<file path="config.mk">
export PLATFORM = asap7
export DESIGN_NAME = ddr4_ba_dly_step_ctrl_flat
export DESIGN_NICKNAME = d
export VERILOG_FILES = /design/src/rtl/ddr4_phy_dly_pkg.sv /design/src/rtl/ddr4_ba_dly_step_ctrl_if.sv /design/src/rtl/ddr4_dly_tap_cnt.sv /design/src/rtl/ddr4_ba_dly_step_ctrl.sv /design/src/flat_wrapper.sv
export SDC_FILE = /design/constraint.sdc
export NUM_CORES = 1
export LEC_CHECK = 0
export BUFFER_PORTS_ARGS = -buffer_cell BUFx4_ASAP7_75t_R
export CAP_MARGIN = 20
export CORE_MARGIN = 1.5
export CORE_UTILIZATION = 45
export CORNER = TC
export DETAILED_ROUTE_END_ITERATION = 8
export GPL_TIMING_DRIVEN = 1
export HOLD_SLACK_MARGIN = 5.0
export PLACE_DENSITY_LB_ADDON = 0.05
export SLEW_MARGIN = 25
export SYNTH_ARGS = -nofsm -noshare
export SYNTH_HDL_FRONTEND = slang
export SYNTH_SLANG_ARGS = --single-unit
</file>
<file path="constraint.sdc">
# times in ps, capacitances in fF
create_clock -name fab_clk -period 410 [get_ports fab_clk]
set_input_delay 61.5 -clock fab_clk [delete_from_list [all_inputs] [get_ports fab_clk]]
set_output_delay 61.5 -clock fab_clk [all_outputs]
set_load 1 [all_outputs]
</file>
<file path="src/rtl/ddr4_phy_dly_pkg.sv">
// Shared types and constants for the DDR4 PHY delay-line step controllers.
package ddr4_phy_dly_pkg;

  localparam int unsigned TAP_W       = 8;
  localparam int unsigned STEP_W      = 8;
  localparam int unsigned GAP_W       = 4;
  localparam int unsigned TAP_DEFAULT = 1;
  localparam int unsigned TAP_MAX     = 255;

  typedef enum logic [2:0] {
    StIdle,
    StSetup,
    StPulse,
    StLoad,
    StGap,
    StDone
  } dly_state_e;

endpackage

</file>
<file path="src/rtl/ddr4_ba_dly_step_ctrl_if.sv">
// Step-request handshake and status bus between a requester and the step controller.
interface ddr4_ba_dly_step_ctrl_if;
  import ddr4_phy_dly_pkg::*;

  logic              req_valid;
  logic              req_ready;
  logic              req_lane;
  logic              req_dir;
  logic              req_load;
  logic [STEP_W-1:0] req_steps;
  logic              done;
  logic              status_oor;
  logic [TAP_W-1:0]  tap_0;
  logic [TAP_W-1:0]  tap_1;

  modport master (
    output req_valid, req_lane, req_dir, req_load, req_steps,
    input  req_ready, done, status_oor, tap_0, tap_1
  );

  modport slave (
    input  req_valid, req_lane, req_dir, req_load, req_steps,
    output req_ready, done, status_oor, tap_0, tap_1
  );

endinterface

</file>
<file path="src/rtl/ddr4_dly_tap_cnt.sv">
// Per-lane tap tracker: load to default, saturating increment/decrement.
module ddr4_dly_tap_cnt #(
  parameter int unsigned TapDefault = 1,
  parameter int unsigned TapMax     = 255
) (
  input  logic                              clk,
  input  logic                              arst,
  input  logic                              load,
  input  logic                              inc,
  input  logic                              dec,
  output logic [ddr4_phy_dly_pkg::TAP_W-1:0] tap
);
  import ddr4_phy_dly_pkg::*;

  localparam logic [TAP_W-1:0] DefV = TapDefault[TAP_W-1:0];
  localparam logic [TAP_W-1:0] MaxV = TapMax[TAP_W-1:0];

  // Tap count register; load wins over stepping.
  always_ff @(posedge clk or posedge arst) begin
    if (arst) begin
      tap <= DefV;
    end else if (load) begin
      tap <= DefV;
    end else if (inc && (tap != MaxV)) begin
      tap <= tap + 1'b1;
    end else if (dec && (tap != '0)) begin
      tap <= tap - 1'b1;
    end
  end

endmodule

</file>
<file path="src/rtl/ddr4_ba_dly_step_ctrl.sv">
// Steps or reloads the BA0/BA1 IOD delay lines one tap at a time with a settle gap.
module ddr4_ba_dly_step_ctrl #(
  parameter int unsigned SETTLE_CYCLES = 3,
  parameter int unsigned TAP_DEFAULT   = ddr4_phy_dly_pkg::TAP_DEFAULT,
  parameter int unsigned TAP_MAX       = ddr4_phy_dly_pkg::TAP_MAX
) (
  input  logic                          fab_clk,
  input  logic                          arst,
  ddr4_ba_dly_step_ctrl_if.slave        bus,
  output logic                          delay_line_move_0,
  output logic                          delay_line_move_1,
  output logic                          delay_line_direction_0,
  output logic                          delay_line_direction_1,
  output logic                          delay_line_load_0,
  output logic                          delay_line_load_1,
  input  logic                          delay_line_out_of_range_0,
  input  logic                          delay_line_out_of_range_1
);
  import ddr4_phy_dly_pkg::*;

  localparam logic [TAP_W-1:0] TapMaxV  = TAP_MAX[TAP_W-1:0];
  localparam int unsigned      GapInitI = SETTLE_CYCLES - 1;
  localparam logic [GAP_W-1:0] GapInit  = GapInitI[GAP_W-1:0];

  dly_state_e        state_q, state_d;
  logic              lane_q, lane_d, dir_q, dir_d, oor_q, oor_d;
  logic [STEP_W-1:0] steps_q, steps_d;
  logic [GAP_W-1:0]  gap_q, gap_d;
  logic              init_q;
  logic [1:0]        move_q, load_q, dl_dir_q;
  logic              done_q, status_q;
  logic [TAP_W-1:0]  tap_0, tap_1, cur_tap;
  logic              ready, at_bound, sel_oor;
  logic [1:0]        lane_sel, tap_load, tap_inc, tap_dec;

  // init_q holds ready low until the first clock edge after reset release.
  assign ready    = init_q && (state_q == StIdle);
  assign cur_tap  = lane_q ? tap_1 : tap_0;
  assign at_bound = dir_q ? (cur_tap == TapMaxV) : (cur_tap == '0);
  assign sel_oor  = lane_q ? delay_line_out_of_range_1 : delay_line_out_of_range_0;
  assign lane_sel = lane_q ? 2'b10 : 2'b01;
  assign tap_load = (state_q == StLoad) ? lane_sel : 2'b00;
  assign tap_inc  = ((state_q == StPulse) && dir_q) ? lane_sel : 2'b00;
  assign tap_dec  = ((state_q == StPulse) && !dir_q) ? lane_sel : 2'b00;

  // FSM state register.
  always_ff @(posedge fab_clk or posedge arst) begin
    if (arst) state_q <= StIdle;
    else      state_q <= state_d;
  end

  // Next state and request bookkeeping.
  always_comb begin
    state_d = state_q;
    lane_d  = lane_q;
    dir_d   = dir_q;
    oor_d   = oor_q;
    steps_d = steps_q;
    gap_d   = gap_q;
    unique case (state_q)
      StIdle: begin
        if (ready && bus.req_valid) begin
          lane_d  = bus.req_lane;
          dir_d   = bus.req_dir;
          oor_d   = 1'b0;
          steps_d = bus.req_load ? '0 : bus.req_steps;
          if (bus.req_load)             state_d = StLoad;
          else if (bus.req_steps == '0) state_d = StDone;
          else                          state_d = StSetup;
        end
      end
      StSetup: begin
        if (at_bound) begin
          state_d = StDone;
          oor_d   = 1'b1;
        end else begin
          state_d = StPulse;
        end
      end
      StPulse: begin
        state_d = StGap;
        steps_d = steps_q - 1'b1;
        gap_d   = GapInit;
      end
      StLoad: begin
        state_d = StGap;
        gap_d   = GapInit;
      end
      StGap: begin
        if (gap_q != '0) begin
          gap_d = gap_q - 1'b1;
        end else if (sel_oor) begin
          state_d = StDone;
          oor_d   = 1'b1;
        end else if (steps_q != '0) begin
          // Boundary check precedes every pulse, not just the first.
          if (at_bound) begin
            state_d = StDone;
            oor_d   = 1'b1;
          end else begin
            state_d = StPulse;
          end
        end else begin
          state_d = StDone;
        end
      end
      StDone:  state_d = StIdle;
      default: state_d = StIdle;
    endcase
  end

  // Request fields and step/gap counters.
  always_ff @(posedge fab_clk or posedge arst) begin
    if (arst) begin
      lane_q  <= 1'b0;
      dir_q   <= 1'b0;
      oor_q   <= 1'b0;
      steps_q <= '0;
      gap_q   <= '0;
    end else begin
      lane_q  <= lane_d;
      dir_q   <= dir_d;
      oor_q   <= oor_d;
      steps_q <= steps_d;
      gap_q   <= gap_d;
    end
  end

  // Registered delay-line controls and completion status.
  always_ff @(posedge fab_clk or posedge arst) begin
    if (arst) begin
      init_q   <= 1'b0;
      move_q   <= 2'b00;
      load_q   <= 2'b00;
      dl_dir_q <= 2'b00;
      done_q   <= 1'b0;
      status_q <= 1'b0;
    end else begin
      init_q   <= 1'b1;
      move_q   <= tap_inc | tap_dec;
      load_q   <= tap_load;
      if (state_q == StSetup) dl_dir_q[lane_q] <= dir_q;
      done_q   <= (state_q == StDone);
      status_q <= (state_q == StDone) && oor_q;
    end
  end

  ddr4_dly_tap_cnt #(
    .TapDefault (TAP_DEFAULT),
    .TapMax     (TAP_MAX)
  ) u_tap_0 (
    .clk  (fab_clk),
    .arst (arst),
    .load (tap_load[0]),
    .inc  (tap_inc[0]),
    .dec  (tap_dec[0]),
    .tap  (tap_0)
  );

  ddr4_dly_tap_cnt #(
    .TapDefault (TAP_DEFAULT),
    .TapMax     (TAP_MAX)
  ) u_tap_1 (
    .clk  (fab_clk),
    .arst (arst),
    .load (tap_load[1]),
    .inc  (tap_inc[1]),
    .dec  (tap_dec[1]),
    .tap  (tap_1)
  );

  assign bus.req_ready           = ready;
  assign bus.done                = done_q;
  assign bus.status_oor          = status_q;
  assign bus.tap_0               = tap_0;
  assign bus.tap_1               = tap_1;
  assign delay_line_move_0       = move_q[0];
  assign delay_line_move_1       = move_q[1];
  assign delay_line_load_0       = load_q[0];
  assign delay_line_load_1       = load_q[1];
  assign delay_line_direction_0  = dl_dir_q[0];
  assign delay_line_direction_1  = dl_dir_q[1];

endmodule

</file>
<file path="src/flat_wrapper.sv">
// flat-port wrapper written by rule: the top's interface ports become plain ports
module ddr4_ba_dly_step_ctrl_flat import ddr4_phy_dly_pkg::*;
#(
  parameter int unsigned SETTLE_CYCLES = 3,
  parameter int unsigned TAP_DEFAULT   = ddr4_phy_dly_pkg::TAP_DEFAULT,
  parameter int unsigned TAP_MAX       = ddr4_phy_dly_pkg::TAP_MAX
)
  (fab_clk, arst, delay_line_move_0, delay_line_move_1, delay_line_direction_0, delay_line_direction_1, delay_line_load_0, delay_line_load_1, delay_line_out_of_range_0, delay_line_out_of_range_1, bus_req_valid, bus_req_lane, bus_req_dir, bus_req_load, bus_req_steps, bus_req_ready, bus_done, bus_status_oor, bus_tap_0, bus_tap_1);
  ddr4_ba_dly_step_ctrl_if bus_i ();
  input  logic fab_clk;
  input  logic arst;
  output logic delay_line_move_0;
  output logic delay_line_move_1;
  output logic delay_line_direction_0;
  output logic delay_line_direction_1;
  output logic delay_line_load_0;
  output logic delay_line_load_1;
  input  logic delay_line_out_of_range_0;
  input  logic delay_line_out_of_range_1;
  input wire logic [$bits(bus_i.req_valid)-1:0] bus_req_valid;
  input wire logic [$bits(bus_i.req_lane)-1:0] bus_req_lane;
  input wire logic [$bits(bus_i.req_dir)-1:0] bus_req_dir;
  input wire logic [$bits(bus_i.req_load)-1:0] bus_req_load;
  input wire logic [$bits(bus_i.req_steps)-1:0] bus_req_steps;
  output wire logic [$bits(bus_i.req_ready)-1:0] bus_req_ready;
  output wire logic [$bits(bus_i.done)-1:0] bus_done;
  output wire logic [$bits(bus_i.status_oor)-1:0] bus_status_oor;
  output wire logic [$bits(bus_i.tap_0)-1:0] bus_tap_0;
  output wire logic [$bits(bus_i.tap_1)-1:0] bus_tap_1;
  assign bus_i.req_valid = bus_req_valid;
  assign bus_i.req_lane = bus_req_lane;
  assign bus_i.req_dir = bus_req_dir;
  assign bus_i.req_load = bus_req_load;
  assign bus_i.req_steps = bus_req_steps;
  assign bus_req_ready = bus_i.req_ready;
  assign bus_done = bus_i.done;
  assign bus_status_oor = bus_i.status_oor;
  assign bus_tap_0 = bus_i.tap_0;
  assign bus_tap_1 = bus_i.tap_1;
  ddr4_ba_dly_step_ctrl #(.SETTLE_CYCLES(SETTLE_CYCLES), .TAP_DEFAULT(TAP_DEFAULT), .TAP_MAX(TAP_MAX)) u_core (.fab_clk(fab_clk), .arst(arst), .bus(bus_i), .delay_line_move_0(delay_line_move_0), .delay_line_move_1(delay_line_move_1), .delay_line_direction_0(delay_line_direction_0), .delay_line_direction_1(delay_line_direction_1), .delay_line_load_0(delay_line_load_0), .delay_line_load_1(delay_line_load_1), .delay_line_out_of_range_0(delay_line_out_of_range_0), .delay_line_out_of_range_1(delay_line_out_of_range_1));
endmodule
</file>
==> reports/results.md, run 1 <==
| Result | Value | Unit |
|---|---|---|
| Run status | complete, no violations | - |
| Number of warnings reported in the yosys synthesis log | 1 | - |
| Final Wtd Congestion | 0.537 | - |
| CTS-repair resized insts | 0 | - |
| Setup Skew | 6.34 | ps |
| Post-layout net count | 469 | - |
| Final routed wire length divided by cell count | 1.91 | µm |
| Vias per cell | 6.95 | - |
| Slowest library cell on the worst path | DFFASRHQNx1_ASAP7_75t_R | - |
| Average cell area after synthesis | 0.128 | µm² |
| Distinct cell type count after synthesis | 42 | - |
| Count of hold buffers inserted by post-cts repair | 0 | - |
| Final number of max-transition violations | 0 | - |
| Path category of the worst min-delay check | primary input to register | - |
| Diodes inserted | 0 | - |
| Maximum number of buffers from clock root to sink | 2 | - |
| Number of cells traversed by the worst hold path | 2 | - |
| Initial Utilization | 46.9 | % |
| Longest individual stage delay on the worst path | 69 | ps |
| Worst hold margin | 27.2 | ps |
| Clk root buf | BUFx2_ASAP7_75t_R | - |
| DRC violations left | 0 | - |
| Drt pass-1 iters | 4 | - |
| Die W | 13.1 | µm |
| Critical path endpoint category | register | - |
| Commonest register cell after synthesis | DFFASRHQNx1_ASAP7_75t_R | - |
| Leak pwr | 42.2 | nW |
| Pwr dens | 14500 | mW/mm² |
| Cell types occupying the most area after synthesis | DFFASRHQNx1_ASAP7_75t_R, AO21x1_ASAP7_75t_R, INVx1_ASAP7_75t_R, AND3x1_ASAP7_75t_R, NAND2x1_ASAP7_75t_R | - |
| Setup slack of the critical path after layout | 27.5 | ps |
| Max-capacitance violation count | 0 | - |
| Dpl cells | 516 | - |
| Fin cells | 523 | - |
| Vias in the first global route | 3345 | - |
| Post-Syn Instances | 357 | - |
| Count of nets left with antenna violations after detail routing | 0 | - |
| First-pass GRT wire length | 1.62 | mm |
| Share of the yosys chip area belonging to registers | 35.6 | % |
| Port Buffers | 40 | - |
| Tightest slew margin relative to the limit | 58.7 | % |
| Global-route usage over all layers | 7.29 | % |
| Maximum fanout encountered on the critical timing path | 7 | - |
| Number of failing setup endpoints in the final timing report | 0 | - |
| Aggregate global routing overflow | 0 | - |
| Core outline area | 97.6 | µm² |
| Setup CP Type | register to register | - |
| H-tree level count | 2 | - |
| Worst r2r path cells | 9 | - |
| Critical Path Start Type | register | - |
| Footprint of the multi-input gates | 25.1 | µm² |
| Site Rows | 36 | - |
| Area post-placement | 54.2 | µm² |
| IO Pins | 41 | - |
| Cell Area, Synth | 45.8 | µm² |
| Detailed Route WL | 1.00 | mm |
| Maximum clock frequency | 2610 | MHz |
| Total vias in the final route | 3633 | - |
| Placed wire-length estimate | 778 | µm |
| Post-CTS setup repair buffer count | 0 | - |
| Min Tclk post-route | 382 | ps |
| Worst slack at placement | 30.2 | ps |
| Area fraction of the dominant cell type after synthesis | 35.6 | % |
| Total Neg Setup Slack | 0 | ps |
| Final Hold Viols | 0 | - |
| Tcrit/Tclk final | 93.3 | % |
| Total of fill cells in the finished design | 560 | - |
| Actual transition at the worst max-transition pin | 132 | ps |
| TritonCTS buffer count | 5 | - |
| Clock insertion delay at the later pin of the skew report | 57 | ps |
| Count of routing violations after the opening detailed-route iteration | 151 | - |
| Crit-path cells | OR3x1, OR4x2, AND2x4, INVx3, FAx1, OR4x1, AO32x1, XNOR2x2, OAI22x1 | - |
| Area of the die | 171 | µm² |
| Finished Core Util | 56.0 | % |
| Clock-pin slew reported for the worst setup and hold paths after clock tree synthesis | 41 | ps |
| Share of async-settable or async-resettable flops after synthesis | 100 | % |
| Design Power | 794 | µW |
| Clock sink count | 43 | - |
| Seq. cell area | 16.3 | µm² |
| TritonCTS clock tree | built | - |
| Data arrival time at the worst-slack endpoint | 423 | ps |
| Post-layout instance area | 54.7 | µm² |
| Endpoint required time on the critical path | 451 | ps |
| Largest net degree at the start of global routing | 17 | - |
| Share of cells above drive strength 1 | 29.3 | % |
| Layout Area Growth over Synthesis | 19.4 | % |
| Worst supply voltage drop on vdd | 3.74 | mV |
| Most area-hungry cell type in the Yosys netlist | DFFASRHQNx1_ASAP7_75t_R | - |
| Die Height | 13.1 | µm |
| RSZ-0062 raised after global routing | no | - |
| Seq cells post-synth | 43 | - |
-- state kept, by name, indices dropped and copies added (netlist names) --
signal,flops
u_core.gap_q,4
u_core.u_tap_0.tap,8
u_core.bus.done,1
u_core.steps_q,8
u_core.state_q,3
u_core.u_tap_1.tap,8
u_core.dir_q,1
u_core.load_q,2
u_core.oor_q,1
u_core.move_q,2
u_core.lane_q,1
u_core.init_q,1
u_core.dl_dir_q,2
u_core.bus.status_oor,1
-- cell usage after synthesis (5+ instances only) --
cell type / instances
AO32x1_ASAP7_75t_R: 7
DFFASRHQNx1_ASAP7_75t_R: 43
OR2x2_ASAP7_75t_R: 10
OA21x2_ASAP7_75t_R: 14
AND2x2_ASAP7_75t_R: 12
OR4x1_ASAP7_75t_R: 9
NAND2x1_ASAP7_75t_R: 21
XNOR2x2_ASAP7_75t_R: 5
AO21x1_ASAP7_75t_R: 29
AND4x1_ASAP7_75t_R: 9
NOR2x1_ASAP7_75t_R: 13
OAI21x1_ASAP7_75t_R: 7
OR3x1_ASAP7_75t_R: 20
BUFx2_ASAP7_75t_R: 15
AND3x1_ASAP7_75t_R: 24
AO221x1_ASAP7_75t_R: 7
INVx1_ASAP7_75t_R: 53
AND5x1_ASAP7_75t_R: 7
-- placed cells by master, fill, tap and decap left out, types with 7 or more instances in the layout --
cell	instances
OR4x1_ASAP7_75t_R	9
AO21x1_ASAP7_75t_R	29
AO32x1_ASAP7_75t_R	7
AND4x1_ASAP7_75t_R	9
NAND2x1_ASAP7_75t_R	21
OR3x1_ASAP7_75t_R	20
BUFx4_ASAP7_75t_R	40
AND2x2_ASAP7_75t_R	12
OAI21x1_ASAP7_75t_R	7
NOR2x1_ASAP7_75t_R	13
TIEHIx1_ASAP7_75t_R	44
AND3x1_ASAP7_75t_R	24
INVx1_ASAP7_75t_R	53
OA21x2_ASAP7_75t_R	14
AND5x1_ASAP7_75t_R	7
OR2x2_ASAP7_75t_R	10
BUFx3_ASAP7_75t_R	25
DFFASRHQNx1_ASAP7_75t_R	43
AO221x1_ASAP7_75t_R	7
-- per-layer routing --
layer	wire length (µm)	vias to the layer above	part of all wire [%]	global-route usage, %
M1	-	1399	-	-
M2	373	1986	37	16.7
M3	519	211	52	15.2
M4	84	35	8.4	1.89
M5	23	2	2.3	1.53
M6	0	0	0	0
M7	0	-	0	0
-- final timing paths --
check,end,startpoint,slack (ps)
setup / recovery,u_core.u_tap_0.tap[6],u_core.u_tap_0.tap[7],28
hold / removal,u_core.steps_q[1],bus_req_steps[1],27
setup reg to reg,u_core.u_tap_0.tap[6],u_core.u_tap_0.tap[7],28
hold reg to reg,u_core.steps_q[6],u_core.steps_q[6],60
max in group asynchronous,u_core.oor_q,arst,283
min in group asynchronous,u_core.steps_q[2],arst,37
-- final cells by class --
class / count / share of cell area [%]
sequential: 43 / 29.8
multi-input combinational: 237 / 45.9
inverter: 55 / 4.53
clock inverter: 2 / 0.293
tap: 72 / 3.84
timing repair buffer: 65 / 11.5
clock buffer: 5 / 0.667
tie: 44 / 3.52
-- power by group --
group	switching (mW)	internal, mW	total, mW
Combinational	0.271	0.258	0.529
Clock	0.0424	0.0148	0.0572
Sequential	0.0352	0.173	0.208
Total	0.349	0.446	0.794
-- cells by family after synthesis --
group                    Yosys count  synth area share (%)
buffers and inverters             76                  9.58
AO/OA/AOI/OAI                     93                  23.6
adder cells (fa/ha/maj)            2                 0.891
flip-flops                        43                  35.6
XOR/XNOR                           6                  2.10
other                              1                0.0955
AND/OR/NAND/NOR                  136                  28.1
-- critical path: cells and delay by family (launching register included) --
family / cells / cell delay [ps]
AOI/OAI and AO/OA: 2 / 48
xor gates and xnor gates: 1 / 29
adders and majority gates: 1 / 34
buffers and inverters: 1 / 14
DFF: 1 / 69
and+or+nand+nor: 4 / 172
(Power assumes the default switching activity.)
==> run 2, diff against run 1 <==
PLACE_DENSITY = 0.76   (was unset)
PLACE_DENSITY_LB_ADDON = unset   (was 0.05)
==> run 2 against run 1 <==
Net effect:
- via count rose by 0.88%
- hold slack got worse by 1.7 ps
- non-clock buffer count fell by 1
- count of clock-buffer cells in the layout rose by 1
- sequential cell count did not move
- register-to-register slack got worse by 6 ps
- first-iteration DRC count rose by 3.3%
- clock power fell by 2%
- critical path type unchanged
==> reports/results.md, run 2 (same netlist as run 1, synthesis figures left out) <==
| Result | Value | Unit | Change |
|---|---|---|---|
| Run status | complete, no violations | - | unchanged |
| Actual transition at the worst max-transition pin | 148 | ps | was 132 ps |
| DRC violations left | 0 | - | unchanged |
| First-pass GRT wire length | 1.56 | mm | was 1.62 mm |
| Post-layout net count | 468 | - | was 469 |
| Global-route usage over all layers | 6.89 | % | was 7.29% |
| CTS-repair resized insts | 0 | - | unchanged |
| Largest net degree at the start of global routing | 17 | - | unchanged |
| Regs by FF count | u_core.steps_q x8, u_core.u_tap_0.tap x8, u_core.u_tap_1.tap x8 | - | unchanged |
| Clock sink count | 43 | - | unchanged |
| Post-layout instance area | 54.6 | µm² | was 54.7 µm² |
| Detailed Route WL | 965 | µm | was 1.00 mm |
| Crit Reg-Reg Startpoint | u_core.u_tap_0.tap[4] | - | was u_core.u_tap_0.tap[7] |
| Total Neg Setup Slack | 0 | ps | unchanged |
| Tcrit/Tclk final | 94.8 | % | was 93.3% |
| TritonCTS clock tree | built | - | unchanged |
| H-tree level count | 2 | - | unchanged |
| Count of hold buffers inserted by post-cts repair | 0 | - | unchanged |
| Die Height | 13.1 | µm | unchanged |
| Layout Area Growth over Synthesis | 19.1 | % | was 19.4% |
| Final Wtd Congestion | 0.564 | - | was 0.537 |
| Aggregate global routing overflow | 0 | - | unchanged |
| Vias per cell | 7.02 | - | was 6.95 |
| Final number of max-transition violations | 0 | - | unchanged |
| Max-capacitance violation count | 0 | - | unchanged |
| Worst Min Path Start | bus_req_steps[1] | - | unchanged |
| RSZ-0062 raised after global routing | no | - | unchanged |
| Pwr dens | 14500 | mW/mm² | about the same |
| Maximum clock frequency | 2570 | MHz | was 2610 MHz |
| Total of fill cells in the finished design | 523 | - | was 560 |
| Worst r2r path cells | 9 | - | unchanged |
| Area of the die | 171 | µm² | unchanged |
| Final Hold Viols | 0 | - | unchanged |
| Vias in the first global route | 3385 | - | was 3345 |
| Leak pwr | 42.1 | nW | was 42.2 nW |
| Hold worst-path end | u_core.steps_q[1] | - | unchanged |
| Count of routing violations after the opening detailed-route iteration | 156 | - | was 151 |
| Drt pass-1 iters | 3 | - | was 4 |
| Maximum number of buffers from clock root to sink | 2 | - | unchanged |
| Total vias in the final route | 3665 | - | was 3633 |
| Share of cells above drive strength 1 | 29.1 | % | was 29.3% |
| Area post-placement | 54.1 | µm² | was 54.2 µm² |
| Count of nets left with antenna violations after detail routing | 0 | - | unchanged |
| Endpoint required time on the critical path | 448 | ps | was 451 ps |
| Commonest non-fill, non-tap cells in the layout | INVx1_ASAP7_75t_R, TIEHIx1_ASAP7_75t_R, DFFASRHQNx1_ASAP7_75t_R | - | unchanged |
| Most common library cell in the layout ignoring fill and taps | INVx1_ASAP7_75t_R | - | unchanged |
| Design Power | 789 | µW | was 794 µW |
| Site Rows | 36 | - | unchanged |
| Number of cells traversed by the worst hold path | 2 | - | unchanged |
| Initial Utilization | 46.9 | % | unchanged |
| Path category of the worst min-delay check | primary input to register | - | unchanged |
| Clk root buf | BUFx2_ASAP7_75t_R | - | unchanged |
| Number of failing setup endpoints in the final timing report | 0 | - | unchanged |
| Clock insertion delay at the later pin of the skew report | 57 | ps | about the same |
| Tightest slew margin relative to the limit | 53.7 | % | was 58.7% |
| Placed wire-length estimate | 756 | µm | was 778 µm |
| Diodes inserted | 0 | - | unchanged |
| IO Pins | 41 | - | unchanged |
| Die W | 13.1 | µm | unchanged |
| Worst setup slack for register-to-register paths | 21 | ps | was 28 ps |
| Min Tclk post-route | 389 | ps | was 382 ps |
| Core outline area | 97.6 | µm² | unchanged |
| Setup CP Type | register to register | - | unchanged |
| Worst supply voltage drop on vdd | 4.17 | mV | was 3.74 mV |
| Footprint of the multi-input gates | 25.1 | µm² | unchanged |
| Maximum fanout encountered on the critical timing path | 7 | - | unchanged |
| Seq. cell area | 16.3 | µm² | unchanged |
| Clock-pin slew reported for the worst setup and hold paths after clock tree synthesis | 43 | ps | was 41 ps |
| Final routed wire length divided by cell count | 1.85 | µm | was 1.91 µm |
| TritonCTS buffer count | 5 | - | unchanged |
| Setup Skew | 7.68 | ps | was 6.34 ps |
| Port Buffers | 40 | - | unchanged |
| Critical Path Start Type | register | - | unchanged |
| Data arrival time at the worst-slack endpoint | 427 | ps | was 423 ps |
| Post-CTS setup repair buffer count | 0 | - | unchanged |
| Critical path endpoint category | register | - | unchanged |
| Critical register-to-register path endpoint | u_core.u_tap_0.tap[6] | - | unchanged |
[run 2: changes by cell type in the layout (fill, tap and decap cells not counted)]
cell and delta:
BUFx3_ASAP7_75t_R -1, INVx4_ASAP7_75t_R -1, BUFx2_ASAP7_75t_R +1
[run 2: layout make-up]
cell class / instances / share of cell area (%)
Clock inverter: 1 / 0.134
Tap cell: 72 / 3.85
Inverter: 55 / 4.54
Clock buffer: 6 / 0.801
Sequential cell: 43 / 29.9
Timing Repair Buffer: 64 / 11.3
Multi-Input combinational cell: 237 / 46.0
Tie cell: 44 / 3.53
[run 2: per-layer routing]
| layer | GRT usage (%) | share of wire (%) | routed length (µm) |
|---|---|---|---|
| M6 | 0 | 0 | 0 |
| M7 | 0 | 0 | 0 |
| M4 | 1.91 | 11 | 103 |
| M2 | 15.4 | 35 | 335 |
| M5 | 1.41 | 2.4 | 23 |
| M3 | 14.7 | 52 | 503 |
[run 2: worst max-delay path by stage]
| stage | startpoint | end | slack [ps] |
|---|---|---|---|
| floorplan | u_core.state_q[1] | u_core.u_tap_1.tap[4] | 12 |
| global placement | u_core.u_tap_0.tap[4] | u_core.u_tap_0.tap[6] | 35 |
| detailed placement | u_core.u_tap_0.tap[4] | u_core.u_tap_0.tap[6] | 29 |
| CTS | u_core.u_tap_0.tap[4] | u_core.u_tap_0.tap[6] | 24 |
| global route | u_core.u_tap_0.tap[4] | u_core.u_tap_0.tap[6] | 11 |
| finish | u_core.u_tap_0.tap[4] | u_core.u_tap_0.tap[6] | 21 |
[run 2: where the power goes]
group          internal [mW]  switching, mW
sequential             0.173         0.0392
combinational          0.256          0.265
clock                 0.0159         0.0399
[run 2: stage by stage]
stage | hold slack [ps] | utilization, % | setup WS, ps | std cells
after floorplan | 59.4 | - | 11.9 | 400
after global placement | 62.1 | 55.4 | 34.7 | 515
after detailed placement | 62.3 | 55.4 | 29.1 | 515
after CTS | 25.7 | 55.9 | 24.3 | 522
after global routing | 22.0 | 55.9 | 11.0 | 522
final | 25.5 | 55.9 | 21.4 | 522
[run 2: critical path: stages, from the launching register on]
cell and delay [ps]:
DFFASRHQNx1_ASAP7_75t_R 86, OR3x1_ASAP7_75t_R 40, OR4x2_ASAP7_75t_R 48, AND2x4_ASAP7_75t_R 27, INVx3_ASAP7_75t_R 14, FAx1_ASAP7_75t_R 34
OR4x1_ASAP7_75t_R 45, AO32x1_ASAP7_75t_R 34, XNOR2x2_ASAP7_75t_R 28, OAI22x1_ASAP7_75t_R 14
==> run 3, diff against run 2 <==
CORE_UTILIZATION = 54   (was 45)
GPL_ROUTABILITY_DRIVEN = 1   (was unset)
PLACE_DENSITY = 0.87   (was 0.76)
SYNTH_HIERARCHICAL = 1   (was unset)
SYNTH_MINIMUM_KEEP_SIZE = 0   (was unset)
==> run 3 against run 2 <==
Net effect:
- final area grew 0.37%
- wire length grew 2.8%
- count of clock-buffer cells in the layout is the same
- sequential share of layout area shrank 0.11 points
- hold slack lost 2.4 ps
- clock skew shrank 1.3 ps
- global-route usage grew 1.0 points
- core utilization grew 7.2 points
- combinational power shrank 20%
- critical path type unchanged
- largest cell class unchanged
- largest power group unchanged
- highest routed layer unchanged
==> reports/results.md, run 3 <==
| Result | Value | Unit | Change |
|---|---|---|---|
| Seq cells post-synth | 43 | - | unchanged |
| Critical Path Start Type | register | - | unchanged |
| Site Rows | 34 | - | was 36 |
| Final number of max-transition violations | 0 | - | unchanged |
| Total Neg Setup Slack | 0 | ps | unchanged |
| Setup slack of the critical path after layout | 53.5 | ps | was 21.4 ps |
| Most common library cell in the layout ignoring fill and taps | INVx1_ASAP7_75t_R | - | unchanged |
| Area of the die | 156 | µm² | was 171 µm² |
| DRC violations left | 0 | - | unchanged |
| Commonest register cell after synthesis | DFFASRHQNx1_ASAP7_75t_R | - | unchanged |
| Cell types occupying the most area after synthesis | DFFASRHQNx1_ASAP7_75t_R, AO21x1_ASAP7_75t_R, INVx1_ASAP7_75t_R, AND2x2_ASAP7_75t_R, NAND2x1_ASAP7_75t_R | - | was DFFASRHQNx1_ASAP7_75t_R, AO21x1_ASAP7_75t_R, INVx1_ASAP7_75t_R, AND3x1_ASAP7_75t_R, NAND2x1_ASAP7_75t_R |
| Final Wtd Congestion | 0.554 | - | was 0.564 |
| Min Tclk post-route | 357 | ps | was 389 ps |
| Max-capacitance violation count | 0 | - | unchanged |
| IO Pins | 41 | - | unchanged |
| Detailed-routed wire length on M4 | 119 | µm | was 103 µm |
| Dominant cell by count in the synthesized netlist | INVx1_ASAP7_75t_R | - | unchanged |
| Endpoint required time on the critical path | 449 | ps | was 448 ps |
| Cell Area, Synth | 48.7 | µm² | was 45.8 µm² |
| Highest metal layer with signal wires | M5 | - | unchanged |
| Global-route usage over all layers | 7.90 | % | was 6.89% |
| Detailed-routing wirelength on M2 | 339 | µm | was 335 µm |
| Share of cells above drive strength 1 | 26.4 | % | was 29.1% |
| DR WL M3 | 500 | µm | was 503 µm |
| Final routed wire length divided by cell count | 1.94 | µm | was 1.85 µm |
| CTS-repair resized insts | 0 | - | unchanged |
| Total of fill cells in the finished design | 459 | - | was 523 |
| Diodes inserted | 0 | - | unchanged |
| Maximum clock frequency | 2800 | MHz | was 2570 MHz |
| H-tree level count | 2 | - | unchanged |
| Share of async-settable or async-resettable flops after synthesis | 100 | % | unchanged |
| Regs by FF count | u_core/steps_q x8, u_core/u_tap_0/tap x8, u_core/u_tap_1/tap x8 | - | was u_core.steps_q x8, u_core.u_tap_0.tap x8, u_core.u_tap_1.tap x8 |
| Detailed Route WL | 992 | µm | was 965 µm |
| RSZ-0062 raised after global routing | no | - | unchanged |
| Post-layout instance area | 54.8 | µm² | was 54.6 µm² |
| Count of nets left with antenna violations after detail routing | 0 | - | unchanged |
| Post-CTS setup repair buffer count | 0 | - | unchanged |
| Most area-hungry cell type in the Yosys netlist | DFFASRHQNx1_ASAP7_75t_R | - | unchanged |
| Fin cells | 512 | - | was 522 |
| Area fraction of the dominant cell type after synthesis | 33.5 | % | was 35.6% |
| Run status | complete, no violations | - | unchanged |
| Clock-pin slew reported for the worst setup and hold paths after clock tree synthesis | 39 | ps | was 43 ps |
| Initial Utilization | 56.2 | % | was 46.9% |
| Post-Syn Instances | 378 | - | was 357 |
| Largest net degree at the start of global routing | 28 | - | was 17 |
| Total vias in the final route | 3836 | - | was 3665 |
| Placed wire-length estimate | 763 | µm | was 756 µm |
| Maximum number of buffers from clock root to sink | 2 | - | unchanged |
| Number of warnings reported in the yosys synthesis log | 35 | - | was 1 |
| Number of failing setup endpoints in the final timing report | 0 | - | unchanged |
| Port Buffers | 40 | - | unchanged |
| Tightest slew margin relative to the limit | 63.0 | % | was 53.7% |
| Area post-placement | 54.3 | µm² | was 54.1 µm² |
| Vias per cell | 7.49 | - | was 7.02 |
| Dpl cells | 506 | - | was 515 |
| Maximum fanout encountered on the critical timing path | 11 | - | was 7 |
| Count of hold buffers inserted by post-cts repair | 0 | - | unchanged |
| Aggregate global routing overflow | 0 | - | unchanged |
| Worst supply voltage drop on vdd | 3.61 | mV | was 4.17 mV |
| Design Power | 694 | µW | was 789 µW |
| Commonest non-fill, non-tap cells in the layout | INVx1_ASAP7_75t_R, TIEHIx1_ASAP7_75t_R, DFFASRHQNx1_ASAP7_75t_R | - | unchanged |
| Share of the yosys chip area belonging to registers | 33.5 | % | was 35.6% |
| Setup Skew | 6.42 | ps | was 7.68 ps |
| Leak pwr | 42.6 | nW | was 42.1 nW |
| Clock sink count | 43 | - | unchanged |
| Count of routing violations after the opening detailed-route iteration | 116 | - | was 156 |
| Worst slack at placement | 58.7 | ps | was 29.1 ps |
| TritonCTS clock tree | built | - | unchanged |
| Vias in the first global route | 3483 | - | was 3385 |
| Cell types with the highest counts after synthesis | INVx1_ASAP7_75t_R, DFFASRHQNx1_ASAP7_75t_R, AO21x1_ASAP7_75t_R | - | unchanged |
| Pwr dens | 12700 | mW/mm² | was 14500 mW/mm² |
| Die W | 12.5 | µm | was 13.1 µm |
| Clk root buf | BUFx2_ASAP7_75t_R | - | unchanged |
| Path category of the worst min-delay check | primary input to asynchronous set/reset pin | - | was primary input to register |
| Layout Area Growth over Synthesis | 12.5 | % | was 19.1% |
| Average cell area after synthesis | 0.129 | µm² | was 0.128 µm² |
| Critical path endpoint category | register | - | unchanged |
| First-pass GRT wire length | 1.64 | mm | was 1.56 mm |
| Actual transition at the worst max-transition pin | 119 | ps | was 148 ps |
| Post-layout net count | 461 | - | was 468 |
| Tcrit/Tclk final | 87.0 | % | was 94.8% |
| Clock insertion delay at the later pin of the skew report | 55 | ps | was 57 ps |
| Setup CP Type | register to register | - | unchanged |
| TritonCTS buffer count | 5 | - | unchanged |
| Final Hold Viols | 0 | - | unchanged |
| Distinct cell type count after synthesis | 38 | - | was 42 |
| Drt pass-1 iters | 3 | - | unchanged |
| Data arrival time at the worst-slack endpoint | 396 | ps | was 427 ps |
| Die Height | 12.5 | µm | was 13.1 µm |
| Core outline area | 86.8 | µm² | was 97.6 µm² |
## run 3: critical path, cell delays in order, from the launching register on
cell	delay (ps)
DFFASRHQNx1_ASAP7_75t_R	69
INVx1_ASAP7_75t_R	34
AND3x1_ASAP7_75t_R	43
AND3x1_ASAP7_75t_R	51
OAI21x1_ASAP7_75t_R	51
OR4x1_ASAP7_75t_R	53
AOI211x1_ASAP7_75t_R	16
AO221x1_ASAP7_75t_R	23
## run 3: final timing paths
| check | start | end | slack [ps] | depth (start not counted) |
|---|---|---|---|---|
| min in group fab_clk | bus_req_dir | u_core/dir_q | 31 | 2 |
| min reg2reg | u_core/steps_q[2] | u_core/steps_q[2] | 64 | 1 |
| max reg2reg | u_core/state_q[1] | u_core/u_tap_1/tap[5] | 53 | 7 |
| min | arst | u_core/u_tap_1/tap[7] | 23 | 2 |
| max | u_core/state_q[1] | u_core/u_tap_1/tap[5] | 53 | 7 |
| max in group asynchronous | arst | u_core/u_tap_0/tap[0] | 336 | 2 |
## run 3: per-stage QoR
| step | hold slack (ps) | utilization (%) |
|---|---|---|
| floorplan | 57.7 | - |
| global placement | 65.7 | 62.6 |
| detailed placement | 65.8 | 62.6 |
| CTS | 23.3 | 63.1 |
| global route | 24.5 | 63.1 |
| finish | 23.1 | 63.1 |
## run 3: per-layer routing
layer  global-route usage, %  vias up
M6                         0        0
M1                         -     1412
M2                      18.1     2050
M7                         0        -
M3                      16.2      337
M5                      2.17        0
M4                      1.88       37
## run 3: cell type report
class                           count  area, µm²  area share [%]
Tie cell                           44       1.92            3.51
Multi-Input combinational cell    254       27.3            49.7
Sequential cell                    43       16.3            29.8
Clock buffer                        6      0.437           0.799
Inverter                           51       2.27            4.15
Tap cell                           68       1.98            3.62
Timing Repair Buffer               46       4.61            8.41
## run 3: cell families (layout without fill, tap and decap cells)
| family | after synthesis | after routing | share of synthesized area, % |
|---|---|---|---|
| other | 3 | 44 | 0.269 |
| xor gates and xnor gates | 10 | 10 | 3.53 |
| AOI/OAI and AO/OA | 110 | 110 | 25.7 |
| buffers and inverters | 78 | 103 | 10.3 |
| DFF | 43 | 43 | 33.5 |
| adders and majority gates | 2 | 2 | 0.539 |
| and+or+nand+nor | 132 | 132 | 26.2 |
## run 3: where the power goes
group          internal [mW]  total [mW]  switching, mW
clock                 0.0150      0.0524         0.0375
combinational          0.206       0.418          0.212
sequential             0.162       0.224         0.0612
total                  0.383       0.694          0.311
